File: src/rtl/cache_req_arbiter_if.sv
// -----------------------------------------------------------------------------
// cache_req_arbiter_if
//
// Purpose:
//   Bundles the request/response handshakes of the two cache requesters and the
//   cache read port into one interface for cache_req_arbiter.
//
// Signals:
//   req0_valid/req0_addr/req0_ready            requester 0 request handshake
//   rsp0_valid/rsp0_data/rsp0_hit              requester 0 response
//   req1_* / rsp1_*                            same, for requester 1
//   cache_read/cache_addr                      read pulse and address to cache
//   cache_read_data/cache_hit                  data and hit flag from cache
//   busy                                       arbiter is not idle
//
// Modports:
//   slave  - the arbiter itself
//   master - its environment (both requesters plus the cache instance)
// -----------------------------------------------------------------------------
interface cache_req_arbiter_if #(
   parameter int ADDR_W = 11,
   parameter int DATA_W = 11
);
   logic              req0_valid;
   logic [ADDR_W-1:0] req0_addr;
   logic              req0_ready;
   logic              rsp0_valid;
   logic [DATA_W-1:0] rsp0_data;
   logic              rsp0_hit;

   logic              req1_valid;
   logic [ADDR_W-1:0] req1_addr;
   logic              req1_ready;
   logic              rsp1_valid;
   logic [DATA_W-1:0] rsp1_data;
   logic              rsp1_hit;

   logic              cache_read;
   logic [ADDR_W-1:0] cache_addr;
   logic [DATA_W-1:0] cache_read_data;
   logic              cache_hit;

   logic              busy;

   modport slave (
      input  req0_valid, req0_addr, req1_valid, req1_addr,
      input  cache_read_data, cache_hit,
      output req0_ready, rsp0_valid, rsp0_data, rsp0_hit,
      output req1_ready, rsp1_valid, rsp1_data, rsp1_hit,
      output cache_read, cache_addr, busy
   );

   modport master (
      output req0_valid, req0_addr, req1_valid, req1_addr,
      output cache_read_data, cache_hit,
      input  req0_ready, rsp0_valid, rsp0_data, rsp0_hit,
      input  req1_ready, rsp1_valid, rsp1_data, rsp1_hit,
      input  cache_read, cache_addr, busy
   );
endinterface

File: src/rtl/cache_req_arbiter.sv
// -----------------------------------------------------------------------------
// cache_req_arbiter
//
// Purpose:
//   Two-requester front end for the direct-mapped cache read port. Grants one
//   request at a time (round-robin on contention), issues a single-cycle read
//   pulse, waits the cache latency, captures data/hit and returns them to the
//   owning requester with a one-cycle response strobe.
//
//   Timing per access (cycle 0 = accept):
//     cycle 0            reqN_ready
//     cycle 1            cache_read, cache_addr = latched address
//     cycles 2..LAT      wait (cache_addr held)
//     cycle LAT+1        rspN_valid with captured data/hit
//     cycle LAT+2        earliest next accept
//
// Parameters:
//   ADDR_W     request/cache address width
//   DATA_W     cache read-data width
//   CACHE_LAT  cycles from the cache_read cycle to the last cycle before
//              data/hit are sampled (1..15)
//
// Ports:
//   clk        system clock, rising edge
//   rst        asynchronous reset, active low
//   bus        cache_req_arbiter_if.slave (requesters + cache port + busy)
//
// Optional feature (macro ARB_STATS_EN):
//   stats_clr  synchronous active-high clear of the statistics counters
//   hit_cnt0/miss_cnt0/hit_cnt1/miss_cnt1
//              16-bit saturating per-requester hit/miss counters, bumped in
//              each response cycle
//   With the macro undefined these ports and counters do not exist.
// -----------------------------------------------------------------------------
module cache_req_arbiter #(
   parameter int ADDR_W    = 11,
   parameter int DATA_W    = 11,
   parameter int CACHE_LAT = 2
) (
   input  logic                clk,
   input  logic                rst,
   cache_req_arbiter_if.slave  bus
`ifdef ARB_STATS_EN
   ,
   input  logic                stats_clr,
   output logic [15:0]         hit_cnt0,
   output logic [15:0]         miss_cnt0,
   output logic [15:0]         hit_cnt1,
   output logic [15:0]         miss_cnt1
`endif
);

   localparam logic [1:0] ST_IDLE  = 2'd0;
   localparam logic [1:0] ST_ISSUE = 2'd1;
   localparam logic [1:0] ST_WAIT  = 2'd2;
   localparam logic [1:0] ST_RESP  = 2'd3;

   // WAIT lasts CACHE_LAT-1 cycles; the counter holds the cycles still to go.
   localparam logic [3:0] WAIT_LOAD = 4'(CACHE_LAT - 1);
   localparam bit         LAT_ONE   = (CACHE_LAT == 1);

   logic [1:0]        state_reg;
   logic [1:0]        state_next;
   logic              rr_reg;        // requester favoured on a tie
   logic              grant_id_reg;  // owner of the access in flight
   logic [ADDR_W-1:0] addr_reg;
   logic [3:0]        wait_cnt_reg;

   // Per-requester views of the interface so the per-requester logic can be
   // generated once.
   logic              req_valid [2];
   logic [ADDR_W-1:0] req_addr  [2];
   logic              req_ready [2];
   logic              rsp_valid [2];
   logic [DATA_W-1:0] rsp_data  [2];
   logic              rsp_hit   [2];

   logic grant_any;
   logic grant_sel;
   logic capture_now;

   assign req_valid[0] = bus.req0_valid;
   assign req_valid[1] = bus.req1_valid;
   assign req_addr[0]  = bus.req0_addr;
   assign req_addr[1]  = bus.req1_addr;

   // Arbitration: a lone requester always wins, so the rr pointer only
   // matters when both are valid in the same IDLE cycle.
   assign grant_any = req_valid[0] || req_valid[1];
   assign grant_sel = (req_valid[0] && req_valid[1]) ? rr_reg : req_valid[1];

   // The cache result is sampled on the edge that ends the last WAIT cycle,
   // or the ISSUE cycle when there is no WAIT at all.
   assign capture_now = (LAT_ONE && (state_reg == ST_ISSUE)) ||
                        (!LAT_ONE && (state_reg == ST_WAIT) && (wait_cnt_reg == 4'd1));

   always_comb begin
      state_next = state_reg;
      case (state_reg)
         ST_IDLE:  if (grant_any) state_next = ST_ISSUE;
         ST_ISSUE: state_next = LAT_ONE ? ST_RESP : ST_WAIT;
         ST_WAIT:  if (wait_cnt_reg == 4'd1) state_next = ST_RESP;
         ST_RESP:  state_next = ST_IDLE;
         default:  state_next = ST_IDLE;
      endcase
   end

   always_ff @(posedge clk or negedge rst) begin
      if (!rst) begin
         state_reg    <= ST_IDLE;
         rr_reg       <= 1'b0;
         grant_id_reg <= 1'b0;
         addr_reg     <= '0;
         wait_cnt_reg <= 4'd0;
      end else begin
         state_reg <= state_next;

         if ((state_reg == ST_IDLE) && grant_any) begin
            addr_reg     <= req_addr[grant_sel];
            grant_id_reg <= grant_sel;
         end

         if (state_reg == ST_ISSUE) begin
            wait_cnt_reg <= WAIT_LOAD;
         end else if (state_reg == ST_WAIT) begin
            wait_cnt_reg <= wait_cnt_reg - 4'd1;
         end

         if (state_reg == ST_RESP) begin
            rr_reg <= ~grant_id_reg;
         end
      end
   end

`ifdef ARB_STATS_EN
   logic [15:0] hit_cnt  [2];
   logic [15:0] miss_cnt [2];
`endif

   genvar gi;
   generate
      for (gi = 0; gi < 2; gi++) begin : g_req
         logic [DATA_W-1:0] data_reg;
         logic              hit_reg;

         // Gated by rst so a requester holding valid through reset never sees
         // an accept while the block is held in reset.
         assign req_ready[gi] = rst && (state_reg == ST_IDLE) && grant_any &&
                                (grant_sel == 1'(gi));
         assign rsp_valid[gi] = (state_reg == ST_RESP) && (grant_id_reg == 1'(gi));

         // Only the owner's response registers load; the other requester's
         // last response stays visible.
         always_ff @(posedge clk or negedge rst) begin
            if (!rst) begin
               data_reg <= '0;
               hit_reg  <= 1'b0;
            end else if (capture_now && (grant_id_reg == 1'(gi))) begin
               data_reg <= bus.cache_read_data;
               hit_reg  <= bus.cache_hit;
            end
         end

         assign rsp_data[gi] = data_reg;
         assign rsp_hit[gi]  = hit_reg;

`ifdef ARB_STATS_EN
         logic [15:0] hit_cnt_reg;
         logic [15:0] miss_cnt_reg;

         // hit_reg already holds this response's flag during RESP.
         always_ff @(posedge clk or negedge rst) begin
            if (!rst) begin
               hit_cnt_reg  <= 16'd0;
               miss_cnt_reg <= 16'd0;
            end else if (stats_clr) begin
               hit_cnt_reg  <= 16'd0;
               miss_cnt_reg <= 16'd0;
            end else if (rsp_valid[gi]) begin
               if (hit_reg) begin
                  if (hit_cnt_reg != 16'hFFFF) hit_cnt_reg <= hit_cnt_reg + 16'd1;
               end else begin
                  if (miss_cnt_reg != 16'hFFFF) miss_cnt_reg <= miss_cnt_reg + 16'd1;
               end
            end
         end

         assign hit_cnt[gi]  = hit_cnt_reg;
         assign miss_cnt[gi] = miss_cnt_reg;
`endif
      end
   endgenerate

   assign bus.req0_ready = req_ready[0];
   assign bus.req1_ready = req_ready[1];
   assign bus.rsp0_valid = rsp_valid[0];
   assign bus.rsp1_valid = rsp_valid[1];
   assign bus.rsp0_data  = rsp_data[0];
   assign bus.rsp1_data  = rsp_data[1];
   assign bus.rsp0_hit   = rsp_hit[0];
   assign bus.rsp1_hit   = rsp_hit[1];

   assign bus.cache_read = (state_reg == ST_ISSUE);
   assign bus.cache_addr = addr_reg;
   assign bus.busy       = (state_reg != ST_IDLE);

`ifdef ARB_STATS_EN
   assign hit_cnt0  = hit_cnt[0];
   assign miss_cnt0 = miss_cnt[0];
   assign hit_cnt1  = hit_cnt[1];
   assign miss_cnt1 = miss_cnt[1];
`endif

endmodule

File: src/flat_wrapper.sv
// flat-port wrapper written by rule: the top's interface ports become plain ports
module cache_req_arbiter_flat 
#(
   parameter int ADDR_W    = 11,
   parameter int DATA_W    = 11,
   parameter int CACHE_LAT = 2
)
  (clk, rst, bus_req0_valid, bus_req0_addr, bus_req1_valid, bus_req1_addr, bus_cache_read_data, bus_cache_hit, bus_req0_ready, bus_rsp0_valid, bus_rsp0_data, bus_rsp0_hit, bus_req1_ready, bus_rsp1_valid, bus_rsp1_data, bus_rsp1_hit, bus_cache_read, bus_cache_addr, bus_busy);
  cache_req_arbiter_if #(.ADDR_W(ADDR_W), .DATA_W(DATA_W)) bus_i ();
  input  logic clk;
  input  logic rst;
  input wire logic [$bits(bus_i.req0_valid)-1:0] bus_req0_valid;
  input wire logic [$bits(bus_i.req0_addr)-1:0] bus_req0_addr;
  input wire logic [$bits(bus_i.req1_valid)-1:0] bus_req1_valid;
  input wire logic [$bits(bus_i.req1_addr)-1:0] bus_req1_addr;
  input wire logic [$bits(bus_i.cache_read_data)-1:0] bus_cache_read_data;
  input wire logic [$bits(bus_i.cache_hit)-1:0] bus_cache_hit;
  output wire logic [$bits(bus_i.req0_ready)-1:0] bus_req0_ready;
  output wire logic [$bits(bus_i.rsp0_valid)-1:0] bus_rsp0_valid;
  output wire logic [$bits(bus_i.rsp0_data)-1:0] bus_rsp0_data;
  output wire logic [$bits(bus_i.rsp0_hit)-1:0] bus_rsp0_hit;
  output wire logic [$bits(bus_i.req1_ready)-1:0] bus_req1_ready;
  output wire logic [$bits(bus_i.rsp1_valid)-1:0] bus_rsp1_valid;
  output wire logic [$bits(bus_i.rsp1_data)-1:0] bus_rsp1_data;
  output wire logic [$bits(bus_i.rsp1_hit)-1:0] bus_rsp1_hit;
  output wire logic [$bits(bus_i.cache_read)-1:0] bus_cache_read;
  output wire logic [$bits(bus_i.cache_addr)-1:0] bus_cache_addr;
  output wire logic [$bits(bus_i.busy)-1:0] bus_busy;
  assign bus_i.req0_valid = bus_req0_valid;
  assign bus_i.req0_addr = bus_req0_addr;
  assign bus_i.req1_valid = bus_req1_valid;
  assign bus_i.req1_addr = bus_req1_addr;
  assign bus_i.cache_read_data = bus_cache_read_data;
  assign bus_i.cache_hit = bus_cache_hit;
  assign bus_req0_ready = bus_i.req0_ready;
  assign bus_rsp0_valid = bus_i.rsp0_valid;
  assign bus_rsp0_data = bus_i.rsp0_data;
  assign bus_rsp0_hit = bus_i.rsp0_hit;
  assign bus_req1_ready = bus_i.req1_ready;
  assign bus_rsp1_valid = bus_i.rsp1_valid;
  assign bus_rsp1_data = bus_i.rsp1_data;
  assign bus_rsp1_hit = bus_i.rsp1_hit;
  assign bus_cache_read = bus_i.cache_read;
  assign bus_cache_addr = bus_i.cache_addr;
  assign bus_busy = bus_i.busy;
  cache_req_arbiter #(.ADDR_W(ADDR_W), .DATA_W(DATA_W), .CACHE_LAT(CACHE_LAT)) u_core (.clk(clk), .rst(rst), .bus(bus_i));
endmodule
File: config.mk
export PLATFORM = ihp-sg13g2
export DESIGN_NAME = cache_req_arbiter_flat
export DESIGN_NICKNAME = d
export VERILOG_FILES = /design/src/rtl/cache_req_arbiter_if.sv /design/src/rtl/cache_req_arbiter.sv /design/src/flat_wrapper.sv
export SDC_FILE = /design/constraint.sdc
export NUM_CORES = 1
export LEC_CHECK = 0
export ABC_AREA = 1
export BUFFER_PORTS_ARGS = -buffer_cell sg13g2_buf_2
export CORE_MARGIN = 20
export CORE_UTILIZATION = 50
export DETAILED_ROUTE_END_ITERATION = 10
export PLACE_DENSITY = 0.79
export SETUP_SLACK_MARGIN = 0.3
export SYNTH_ARGS = -nofsm -noshare
export SYNTH_HDL_FRONTEND = slang
export SYNTH_SLANG_ARGS = --single-unit
File: constraint.sdc
create_clock -name clk -period 1.05 [get_ports clk]
set_clock_uncertainty 0.05 [all_clocks]
set_input_delay 0 -clock clk [delete_from_list [all_inputs] [get_ports clk]]
set_output_delay 0 -clock clk [all_outputs]
set_load 0.05 [all_outputs]
File: ihp-sg13g2_excerpts/config.mk
# From ihp-sg13g2/config.mk (excerpt)
# The design's config.mk overrides what is set with ?=.
export DONT_USE_CELLS += \
sg13g2_lgcp_1 \
sg13g2_sighold \
sg13g2_slgcp_1 \
sg13g2_dfrbp_2
export MIN_ROUTING_LAYER    ?= Metal2
export MAX_ROUTING_LAYER    ?= Metal5
File: ihp-sg13g2_excerpts/tech.lef
# From ihp-sg13g2/lef/sg13g2_tech.lef (excerpt)
LAYER Metal1
  TYPE ROUTING ;
  DIRECTION HORIZONTAL ;
  PITCH 0.42 ;
  WIDTH 0.16 ;
END Metal1
LAYER Metal2
  TYPE ROUTING ;
  DIRECTION VERTICAL ;
  PITCH 0.48 ;
  WIDTH 0.20 ;
END Metal2
LAYER Metal3
  TYPE ROUTING ;
  DIRECTION HORIZONTAL ;
  PITCH 0.42 ;
  WIDTH 0.20 ;
END Metal3
LAYER Metal4
  TYPE ROUTING ;
  DIRECTION VERTICAL ;
  PITCH 0.48 ;
  WIDTH 0.20 ;
END Metal4
LAYER Metal5
  TYPE ROUTING ;
  DIRECTION HORIZONTAL ;
  PITCH 0.42 ;
  WIDTH 0.20 ;
END Metal5
# From ihp-sg13g2/lef/sg13g2_stdcell.lef (excerpt)
SITE CoreSite
  CLASS CORE ;
  SIZE 0.48 BY 3.78 ;
END CoreSite
File: ihp-sg13g2_excerpts/setRC.tcl
# From ihp-sg13g2/setRC.tcl (excerpt)
# Resistance in kohm and capacitance in pF, per um of wire. Final timing uses extracted values instead.
set_layer_rc -layer Metal2 -resistance 2.53519E-03 -capacitance 1.69121E-04
set_layer_rc -layer Metal3 -resistance 1.54329E-03 -capacitance 1.82832E-04
set_layer_rc -layer Metal4 -resistance 6.31424E-04 -capacitance 1.66454E-04
set_layer_rc -layer Metal5 -resistance 6.84051E-04 -capacitance 8.57431E-05
set_wire_rc -signal -resistance 2.07259E-03 -capacitance 1.73072E-04
set_wire_rc -clock -resistance 2.48603E-03 -capacitance 1.44812E-04
File: ihp-sg13g2_excerpts/cells.lib
/* An excerpt, not the whole library; the values are those that the flow read. It holds, for a
   selection of cell families, the type with the most instances after synthesis of run 1. It also
   covers part of the worst setup path after synthesis of run 1. Delay tables are given for some
   arcs of that path. The other tables are samples, cut to their first index points. Other cells,
   attributes and tables are omitted. */
/* ihp-sg13g2/lib/sg13g2_stdcell_typ_1p20V_25C.lib */
library (sg13g2_stdcell_typ_1p20V_25C) {
  delay_model : table_lookup;
  capacitive_load_unit (1,pf);
  leakage_power_unit : "1pW";
  time_unit : "1ns";
  voltage_unit : "1V";
  nom_temperature : 25;
  nom_voltage : 1.2;
  operating_conditions (sg13g2_stdcell_typ_1p20V_25C) {
    process : 1;
    temperature : 25;
    voltage : 1.2;
  }
  power_lut_template (POWER_7x7ds1) {
    variable_1 : input_transition_time;
    variable_2 : total_output_net_capacitance;
  }
  lu_table_template (TIMING_DELAY_7x7ds1) {
    variable_1 : input_net_transition;
    variable_2 : total_output_net_capacitance;
  }
  power_lut_template (passive_POWER_7x1ds1) {
    variable_1 : input_transition_time;
  }
  cell (sg13g2_dfrbpq_1) {
    area : 48.9888;
    cell_leakage_power : 510.516;
    pin (Q) {
      direction : "output";
      function : "IQ";
      max_capacitance : 0.3;
      timing () {
        related_pin : "CLK";
        timing_sense : non_unate;
        timing_type : rising_edge;
        cell_fall (TIMING_DELAY_7x7ds1) {
          index_1 ("0.0186, 0.0966, 0.174, 0.3294, 0.6408, 1.263, 2.5074");
          index_2 ("0.001, 0.0234, 0.039, 0.0648, 0.108, 0.18, 0.3");
          values ( \
            "0.154285, 0.209118, 0.243731, 0.300859, 0.396453, 0.555453, 0.820278", \
            "0.191894, 0.246853, 0.281603, 0.338701, 0.434144, 0.593605, 0.857955", \
            "0.217177, 0.272107, 0.306819, 0.363899, 0.459339, 0.618299, 0.883161", \
            "0.253708, 0.308658, 0.343414, 0.400468, 0.495945, 0.654813, 0.919667", \
            "0.304544, 0.359502, 0.394272, 0.451322, 0.546755, 0.705678, 0.97054", \
            "0.373717, 0.428682, 0.463415, 0.520528, 0.615938, 0.774976, 1.03977", \
            "0.460282, 0.51517, 0.549932, 0.607023, 0.702482, 0.861511, 1.12629" \
          );
        }
      }
    }
    pin (CLK) {
      direction : "input";
      capacitance : 0.00276968;
      internal_power () {
        rise_power (passive_POWER_7x1ds1) {
          index_1 ("0.0186, 0.0966");
          values ( \
            "0.0110468, 0.0106605" \
          );
        }
      }
    }
    pin (D) {
      direction : "input";
      capacitance : 0.00141962;
    }
    pin (RESET_B) {
      direction : "input";
      capacitance : 0.00508666;
    }
    ff (IQ,IQN) {
      clear : "RESET_B'";
      clocked_on : "CLK";
      next_state : "D";
    }
  }
  cell (sg13g2_inv_1) {
    area : 5.4432;
    cell_leakage_power : 63.0032;
    pin (Y) {
      direction : "output";
      function : "!(A)";
      max_capacitance : 0.3;
    }
    pin (A) {
      direction : "input";
      capacitance : 0.00286745;
    }
  }
  cell (sg13g2_nand2_1) {
    area : 7.2576;
    cell_leakage_power : 81.2456;
    pin (Y) {
      direction : "output";
      function : "!(A*B)";
      max_capacitance : 0.3;
      timing () {
        related_pin : "B";
        timing_sense : negative_unate;
        timing_type : combinational;
        cell_fall (TIMING_DELAY_7x7ds1) {
          index_1 ("0.0186, 0.0966, 0.174, 0.3294, 0.6408, 1.263, 2.5074");
          index_2 ("0.001, 0.0234, 0.039, 0.0648, 0.108, 0.18, 0.3");
          values ( \
            "0.0350609, 0.128175, 0.191859, 0.297118, 0.473446, 0.766725, 1.25585", \
            "0.0596944, 0.16506, 0.229528, 0.335047, 0.5114, 0.805367, 1.2942", \
            "0.0739712, 0.196359, 0.264002, 0.370969, 0.547623, 0.84148, 1.33094", \
            "0.0923331, 0.247586, 0.323694, 0.43819, 0.618674, 0.913244, 1.40263", \
            "0.116725, 0.327295, 0.421046, 0.55329, 0.750662, 1.05624, 1.54838", \
            "0.151386, 0.445147, 0.56843, 0.735453, 0.970356, 1.31214, 1.83084", \
            "0.202186, 0.606791, 0.781096, 1.00635, 1.30755, 1.72415, 2.31785" \
          );
        }
      }
      internal_power () {
        related_pin : "B";
        rise_power (POWER_7x7ds1) {
          index_1 ("0.0186, 0.0966, 0.174");
          index_2 ("0.001, 0.0234");
          values ( \
            "0.00191815, 0.00206323", \
            "0.00176814, 0.00192937", \
            "0.00188254, 0.00186873" \
          );
        }
      }
    }
    pin (A) {
      direction : "input";
      capacitance : 0.00288593;
    }
    pin (B) {
      direction : "input";
      capacitance : 0.00297812;
    }
  }
  cell (sg13g2_nor3_1) {
    area : 9.072;
    pin (Y) {
      direction : "output";
      function : "!(A+B+C)";
      max_capacitance : 0.3;
      timing () {
        related_pin : "C";
        timing_sense : negative_unate;
        timing_type : combinational;
        cell_rise (TIMING_DELAY_7x7ds1) {
          index_1 ("0.0186, 0.0966, 0.174, 0.3294, 0.6408, 1.263, 2.5074");
          index_2 ("0.001, 0.0234, 0.039, 0.0648, 0.108, 0.18, 0.3");
          values ( \
            "0.05497, 0.255903, 0.392517, 0.618077, 0.995398, 1.62475, 2.67217", \
            "0.079928, 0.28532, 0.42247, 0.648649, 1.02742, 1.6559, 2.70405", \
            "0.0963977, 0.315647, 0.452484, 0.678887, 1.0568, 1.68655, 2.73439", \
            "0.11943, 0.375461, 0.516709, 0.74326, 1.12112, 1.75048, 2.79877", \
            "0.152682, 0.473243, 0.633798, 0.873176, 1.25466, 1.88333, 2.93113", \
            "0.200094, 0.611651, 0.809913, 1.09075, 1.50509, 2.14683, 3.19143", \
            "0.268871, 0.802406, 1.05985, 1.41127, 1.91209, 2.6306, 3.7215" \
          );
        }
      }
    }
    pin (A) {
      direction : "input";
      capacitance : 0.00301098;
    }
    pin (B) {
      direction : "input";
      capacitance : 0.00302226;
    }
    pin (C) {
      direction : "input";
      capacitance : 0.00289876;
    }
  }
}
Yosys cells after proc, flatten, opt, wreduce, memory -nomap -nowiden
Index checks and enable logic that the tools add are counted.
- add/subtract/negate cells: 1
- multipliers: 0
- divide/modulo/power cells: 0
- $lt $le $gt $ge: 1
- equality and inequality tests: 6
- shifts and indexed selects: 0
- multiplexer cells: 9
- bitwise operators: 3
- reduce and logical (&&, ||, !) cells: 16
- operators by type and width (operator ; number):
    $mux 11 ; 3
    $logic_and 1x1->1 ; 11
    $mux 4 ; 2
    $pmux 2 s4 ; 1
    $eq 2x2->1 const B ; 2
    $eq 4x1->1 const B ; 1
    $mux 2 ; 2
    $reduce_bool 2->1 ; 2
    $sub 4x1->4 const B ; 1
    $eq 2x1->1 const B ; 1
    $ge 2x2->1 const B ; 1
    $logic_not 2->1 ; 1
    $ne 2x1->1 const B ; 1
    $ne 2x2->1 const B ; 1
    $not 1->1 ; 2
    $not 1->2 ; 1
    $reduce_and 2->1 ; 1
    $logic_or 1x1->1 ; 1
    $mux 1 ; 1
- bits in registers: 43
- bits in latches: 0
- bits in writable memories: 0
- ROM bits: 0
- output and inout port bits: 41
- memories kept: 0

Depth between registers and ports, before layout
Gate-level depths: netlist of run 1.
- depth after elaboration: 6
- gate-level depth with buffers: 7

Worst setup path after synthesis of run 1
Ideal clock, no wire load.
- kind: flip-flop to output port
- from: register u_core.state_reg[0]
- to: output port bus_req0_ready
- arrival: 1.339 ns
- required time: 1.000 ns
- slack: -0.339 ns
- stages on the path, launching flop included: 7
- buffers on the path: 1
- cells stage by stage: dfrbpq_1 inv_1 nand2_1 a21oi_2 inv_1 buf_2 nor3_1
- cells in the longest elaborated chain, start to end: 4
- ends and longest elaborated chain (element ; line ; RTL):
    start: declaration ; cache_req_arbiter.sv:62 ; logic [1:0] state_reg;
    start signal: assignment ; cache_req_arbiter.sv:116 ; state_reg <= state_next;
    $logic_not 2->1 ; cache_req_arbiter.sv:148 ; assign req_ready[gi] = rst && (state_reg == ST_IDLE) && grant_any &&
    $logic_and 1x1->1 (3 in a row) ; cache_req_arbiter.sv:148 ;
    end: declaration ; flat_wrapper.sv:18 ; output wire logic [$bits(bus_i.req0_ready)-1:0] bus_req0_ready;
No other way between the ends.

Final worst setup path of run 1
- from: register u_core.state_reg[1]
- to: register u_core.addr_reg[7], in the netlist u_core.bus.cache_addr[7]
- cells in the longest elaborated chain, start to end: 2
- ends and longest elaborated chain (element ; line ; RTL):
    $logic_not 2->1 ; cache_req_arbiter.sv:118 ; if ((state_reg == ST_IDLE) && grant_any) begin
    $logic_and 1x1->1 ; cache_req_arbiter.sv:118 ;
    end signal: assignment ; cache_req_arbiter.sv:119 ; addr_reg <= req_addr[grant_sel];
    end: declaration ; cache_req_arbiter.sv:66 ; logic [ADDR_W-1:0] addr_reg;
No other way between the ends.
A chain may end at the register's enable or synchronous reset.

Use of the excerpt's cells after synthesis of run 1
- cells by type (cell ; number ; area (um^2)):
    nand2_1 ; 85 ; 616.9
    dfrbpq_1 ; 43 ; 2106.5
    inv_1 ; 25 ; 136.1
    nor3_1 ; 1 ; 9.1
    types not in the excerpt (13) ; 88 ; 841.9
    all cells ; 242 ; 3710.4

Worst setup path after synthesis of run 1, arc by arc
Ideal clock, no wire load.
- kind: flip-flop to output port
- launch clock arrival: 0.0000 ns
- arc by arc (cell ; pins ; edges ; input slew (ns) ; load capacitance (pF) ; cell delay (ns) ; output arrival (ns)):
    dfrbpq_1 ; CLK -> Q ; rise -> fall ; 0.0000 ; 0.0085 ; 0.1638 ; 0.1638
    inv_1 ; A -> Y ; fall -> rise ; 0.0361 ; 0.0060 ; 0.0405 ; 0.2042
    nand2_1 ; B -> Y ; rise -> fall ; 0.0358 ; 0.0555 ; 0.2675 ; 0.4718
    a21oi_2 ; B1 -> Y ; fall -> rise ; 0.3150 ; 0.0178 ; 0.1736 ; 0.6454
    inv_1 ; A -> Y ; rise -> fall ; 0.1423 ; 0.0083 ; 0.0758 ; 0.7212
    buf_2 ; A -> X ; fall -> fall ; 0.0539 ; 0.0284 ; 0.1147 ; 0.8359
    nor3_1 ; C -> Y ; fall -> rise ; 0.0561 ; 0.0500 ; 0.5032 ; 1.3391
- arrival: 1.3391 ns
- required time: 1.0000 ns
- slack: -0.3391 ns

==> results.toml, run 1 <==
[setup_path]
cp_top_family = "buffers and inverters"
reg2regPathDepth = 8
worst-path-max-fanout = 8
cp_slowest_cell = "dfrbpq_2"
crit_start = "u_core.state_reg[1]"
slowest_delay_ns = 0.20
rr_startpoint = "u_core.state_reg[1]"
cp_num_buf_inv = 4
start_kind = "flip-flop"
cp.required_ns = 1.11
crit_chain = "inv_2, nand2_2, a21oi_2, buf_2, buf_8, buf_16, nand3_1, nand2_1"
crit_type = "reg2reg"
cp.arrival_ns = 1.05
cp-end-kind = "flip-flop"
r2r_end = "u_core.bus.cache_addr[7]"
r2r_slack_ns = 0.06

[routing]
metal3WireLength_mm = 4.02
drt_first_pass_iters = 4
routed_wl_mm = 9.20
num_vias = 2214
wl_per_cell_um = 22.8
metal4_length_um = 351
wl_metal2_mm = 4.82
ant_nets = 0
drc = 0
drtIter0Drc = 111
avgViaCountPerCell = 5.48

[synth]
synth_nets = 280
synth.area.top_cells = "dfrbpq_1 (57%), nand2_1 (17%), nand4_1 (7.0%), nand3_1 (6.1%), inv_1 (3.7%)"
synth-seq-area-share_pct = 56.8
synth_seq_cells = 43
synth_top_area_share_pct = 56.8
syn_inst = 242
ys_types = 17
avgSynthCellArea_um2 = 15.3
yosys_warnings = 1
yosysTopAreaCell = "dfrbpq_1"
synth_area_mm2 = 0.00371

[status]
outcome = "finished, final reports clean"

[cells_and_area]
drive_above_1_share_pct = 39.4
fin_cells = 404
utilization_pct = 80.1
regArea_mm2 = 0.00211
nets = 437
nFillCells = 279
layout_commonest_cell = "buf_2"
n_antenna_cell = 0
multi_input_area_mm2 = 0.00146
final_cell_mix = "buf_2 (86), nand2_1 (61), dfrbpq_1 (39), buf_1 (29), dlygate4sd3_1 (27)"
syn_to_final_growth_pct = 54.2
final_area_mm2 = 0.00572

[global_route]
grt_pass1_wl_mm = 13.9
grt_remaining_overflow = 0
grt_pass1_vias = 2182
grt_usage_pct = 7.88
grt_max_degree = 9
antenna_found_initial = 0

[sta]
finalHoldViolations = 0
fmax_mhz = 1010
min_period_ns = 0.993
worst_pin_slew_ns = 0.157
maxSlewViolCount = 0
hold_ws_ns = 0.00913
setup_viol = 0
period_share_pct = 94.6
fanout_violations = 0
rsz0062_at_grt = "true"
max-slew-margin-rel_pct = 93.7

[power]
power_density_mw_per_mm2 = 1450
p_leak_nw = 143
ir_worst_vdd_mv = 13.0

[die]
die_area_mm2 = 0.0159
num_rows = 22
start_util_pct = 51.9
fp.dieH_um = 126
nWellTaps = 0
core_mm2 = 0.00715
ios = 79
dieWidth_um = 126

[place]
io_buffers = 78
dp_hpwl_mm = 6.52
placed_area_mm2 = 0.00467
dp.cells = 337
gp_congestion = 0.579

[hold_path]
whs_path_depth = 5
hold_start = "bus_req1_addr[5]"
hold_class = "in2reg"
holdPathEnd = "u_core.bus.cache_addr[5]"

[cts]
ctsHtreeMaxLevel = 3
numCtsBuffers = 9
clkTransAtPathRegs_ns = 0.04
cts_max_path_buffers = 2
cts.sinks = 43
cts_root_buf = "buf_4"
cts_tree = "done"
clkLatencyLatePin_ns = 0.23

[job]
cap_violations = 0
-- layout make-up --
| type | instances | share of cell area (%) |
|---|---|---|
| Clock buffer | 11 | 2.54 |
| Clock inverter | 5 | 0.476 |
| Inverter | 26 | 2.85 |
| Multi-Input combinational cell | 160 | 25.5 |
| Sequential cell | 43 | 36.9 |
| Timing Repair Buffer | 159 | 31.7 |
-- metal layers --
layer | up-vias | GRT usage, % | part of all wire (%)
Metal5 | - | 0 | 0
Metal2 | 1016 | 20.5 | 52
Metal1 | 1135 | - | -
Metal4 | 0 | 0.180 | 3.8
Metal3 | 63 | 12.0 | 44
-- synth_stat cells --
cell / n
nand2_1: 85
dfrbpq_1: 43
inv_1: 25
nand3_1: 25
nand4_1: 24
nand2b_1: 12
buf_2: 6
nor2_1: 6
buf_1: 5
o21ai_1: 3
buf_4: 2
a21o_1: 1
a21oi_1: 1
a21oi_2: 1
inv_2: 1
nor2_2: 1
nor3_1: 1
-- worst register-to-register path, stage delays in order, from the launching register on --
cell and delay [ns]:
dfrbpq_2 0.20, inv_2 0.04, nand2_2 0.05, a21oi_2 0.12
buf_2 0.12, buf_8 0.08, buf_16 0.07, nand3_1 0.09
nand2_1 0.06
-- repair_timing --
action,in CTS,in global routing
endpoints found under the hold margin,37,0
setup buffers,18,6
hold buffers,27,0
pin swaps,13,13
resized for setup,36,17
setup endpoints to repair,47,48
-- logic make-up (layout without fill, tap and decap cells) --
family | after synthesis | count (layout) | synth area share (%)
AO/OA/AOI/OAI | 6 | 6 | 1.71
AND/OR/NAND/NOR | 154 | 154 | 34.4
buffers and inverters | 39 | 201 | 7.09
flip-flops | 43 | 43 | 56.8
-- how the worst max path moves through the flow --
| stage | cells after the start | to |
|---|---|---|
| detailed placement | 7 | u_core.bus.rsp0_data[10] |
| CTS | 6 | bus_req0_ready |
| finish | 8 | u_core.bus.cache_addr[7] |
| global placement | 7 | u_core.bus.cache_addr[9] |
| global route | 8 | u_core.bus.cache_addr[7] |
| floorplan | 6 | bus_req0_ready |
-- stage by stage --
step	total power, mW	TNS (ns)	setup WS (ns)
after floorplan	5.94	0	0.0440
after global placement	6.87	0	0.109
after detailed placement	6.95	0	0.0688
after CTS	8.03	0	0.105
after global routing	8.67	-0.0393	-0.0310
final	8.28	0	0.0570
-- power breakdown --
part / total, mW / internal (mW) / switching, mW
combinational: 3.91 / 1.47 / 2.44
clock: 0.715 / 0.350 / 0.364
sequential: 3.65 / 3.34 / 0.318
total: 8.28 / 5.15 / 3.13
Power figures use the tool's default switching activity.
==> run 2, diff against run 1 <==
--- a/config.mk
+++ b/config.mk
@@ -5,12 +5,12 @@
 export SDC_FILE = /design/constraint.sdc
 export NUM_CORES = 1
 export LEC_CHECK = 0
-export ABC_AREA = 1
 export BUFFER_PORTS_ARGS = -buffer_cell sg13g2_buf_2
-export CORE_MARGIN = 20
+export CORE_MARGIN = 24
 export CORE_UTILIZATION = 50
 export DETAILED_ROUTE_END_ITERATION = 10
 export PLACE_DENSITY = 0.79
+export REMOVE_ABC_BUFFERS = 1
 export SETUP_SLACK_MARGIN = 0.3
 export SYNTH_ARGS = -nofsm -noshare
 export SYNTH_HDL_FRONTEND = slang
==> results.toml, run 2 <==
[status]
outcome = "finished with violations"
violations = "setup timing"

[cts]
ctsHtreeMaxLevel = 3
clkLatencyLatePin_ns = 0.22
cts.sinks = 43
cts_max_path_buffers = 2
cts_tree = "done"
clkTransAtPathRegs_ns = 0.04
cts_root_buf = "buf_4"
numCtsBuffers = 9

[routing]
num_vias = 1970
wl_per_cell_um = 29.5
drtIter0Drc = 130
drc = 0
wl_metal2_mm = 5.20
dr.max_layer_used = "Metal4"
metal3WireLength_mm = 4.46
ant_nets = 0
avgViaCountPerCell = 5.81
metal4_length_um = 349
routed_wl_mm = 10.0
drt_first_pass_iters = 4

[synth]
yosys-top-cells-count = "dfrbpq_1 (43), a21oi_1 (26), mux2_1 (25)"
synth-seq-area-share_pct = 57.0
avgSynthCellArea_um2 = 20.3
syn_inst = 182
synth_seq_cells = 43
ys_types = 25
synth_top_area_share_pct = 57.0
synth_area_mm2 = 0.00370
synth.most_common_cell = "dfrbpq_1"
yosys_warnings = 1
synthFlopType = "dfrbpq_1"
synth.area.top_cells = "dfrbpq_1 (57%), mux2_1 (12%), a21oi_1 (6.4%), a221oi_1 (4.3%), o21ai_1 (3.7%)"
yosysTopAreaCell = "dfrbpq_1"

[power]
p_sw_mw = 3.02
seqPwrFrac_pct = 41.4
p_clk_share_pct = 7.9
ir_worst_vdd_mv = 11.8
power_density_mw_per_mm2 = 1510
power_mw = 8.71
p_leak_nw = 153
switching_share_pct = 34.7
p_comb_share_pct = 50.7
p_int_mw = 5.69

[global_route]
grt_max_degree = 9
grt_pass1_wl_mm = 14.1
antenna_found_initial = 0
grt_usage_pct = 7.31
grt_pass1_vias = 1968
grt_remaining_overflow = 0

[cells_and_area]
n_antenna_cell = 0
drive_above_1_share_pct = 39.5
utilization_pct = 81.0
nets = 374
syn_to_final_growth_pct = 56.6
final_area_mm2 = 0.00579
nFillCells = 236
fin_cells = 339
layout_commonest_cell = "buf_2"
final_cell_mix = "buf_2 (84), dfrbpq_1 (40), mux2_1 (25), buf_1 (25)"

[sta]
period_share_pct = 104
rsz0062_at_grt = "true"
fmax_mhz = 913
fanout_violations = 0
layout_setup_ws_ns = -0.0452
tns_ns = -0.183
max-slew-margin-rel_pct = 91.2
hold_ws_ns = 0.0458
maxSlewViolCount = 0
finalHoldViolations = 0
min_period_ns = 1.10
setup_viol = 9
worst_pin_slew_ns = 0.221

[die]
fp.dieH_um = 134
num_rows = 22
dieWidth_um = 134
ios = 79
nWellTaps = 0
core_mm2 = 0.00715
die_area_mm2 = 0.0180
start_util_pct = 51.8

[place]
dp_hpwl_mm = 6.70
placed_area_mm2 = 0.00454
gp_congestion = 0.565
post-place-ws_ns = 0.00758
io_buffers = 78
dp.cells = 282

[setup_path]
worst-path-max-fanout = 4
r2r_slack_ns = -0.05
cp_top_family = "simple AND/OR/NAND/NOR gates"
cp.required_ns = 1.11
crit_type = "reg2reg"
crit_chain = "nand2b_2, buf_1, nor4_2, buf_2, mux2_1"
cp_num_buf_inv = 2
cp.arrival_ns = 1.15
start_kind = "flip-flop"
slowest_delay_ns = 0.18
cp_slowest_cell = "dfrbpq_1"
cp-end-kind = "flip-flop"

[job]
cap_violations = 0

[hold_path]
hold_class = "in2reg"
## run 2: cell types whose count changed in the layout (fill, tap and decap cells not counted), sizes merged, moves of 4 or more
cell / change
nand2b: -8
mux2: +25
nand3: -20
a221oi: +11
inv: -22
o21ai: +12
a21oi: +24
nand4: -24
or2: +4
nand2: -84
nor2b: +5
and2: +12
## run 2: path summary, 6_finish.rpt
check | from | endpoint | cells after the start
max | u_core.wait_cnt_reg[1] | u_core.bus.rsp1_data[6] | 5
min | bus_req1_addr[8] | u_core.bus.cache_addr[8] | 4
max reg2reg | u_core.wait_cnt_reg[1] | u_core.bus.rsp1_data[6] | 5
min reg2reg | u_core.bus.cache_addr[0] | u_core.bus.cache_addr[0] | 2
max in group asynchronous | rst | u_core.bus.cache_addr[4] | 2
min in group asynchronous | rst | u_core.bus.cache_addr[10] | 2
## run 2: power groups by stage
stage | clock network [mW] | logic, mW | registers, mW
final | 0.687 | 4.42 | 3.61
after global routing | 0.771 | 4.66 | 3.67
after CTS | 0.692 | 3.91 | 3.59
after detailed placement | 0 | 3.20 | 3.59
after global placement | 0 | 3.15 | 3.57
after floorplan | 0 | 1.04 | 4.66
## run 2: area by class of cell
type                       instances  area, um2  share of cell area [%]
sequential                        43       2110                    36.5
inverter                           4       36.3                   0.627
clock buffer                       9        131                    2.26
clock inverter                     5       27.2                   0.470
multi-input combinational        122       1480                    25.6
timing repair buffer             156       2000                    34.5
## run 2: logic make-up (layout without fill, tap and decap cells)
kind of cell | Yosys count | in the layout | share of synthesized area, %
multiplexers | 25 | 25 | 12.3
buffers and inverters | 17 | 174 | 4.12
flip-flops | 43 | 43 | 57.0
AND/OR/NAND/NOR | 43 | 43 | 11.5
XOR/XNOR | 1 | 1 | 0.393
AO/OA/AOI/OAI | 53 | 53 | 14.7
## run 2: layer usage
layer   up-vias  track usage (%)
Metal1     1010                -
Metal4        0                0
Metal2      905             18.7
Metal3       55             11.4
Metal5        -                0
## run 2: repair_timing
item	in CTS	in global routing
resized for setup	48	20
endpoints found under the setup margin	48	49
setup buffers	9	10
hold endpoints to repair	40	0
hold buffers	24	0
pin swaps	16	9
## run 2: worst reg2reg max path, stage by stage, from the launching register on
cell      delay (ns)
dfrbpq_1        0.18
nand2b_2        0.13
buf_1           0.09
nor4_2          0.18
buf_2           0.18
mux2_1          0.17
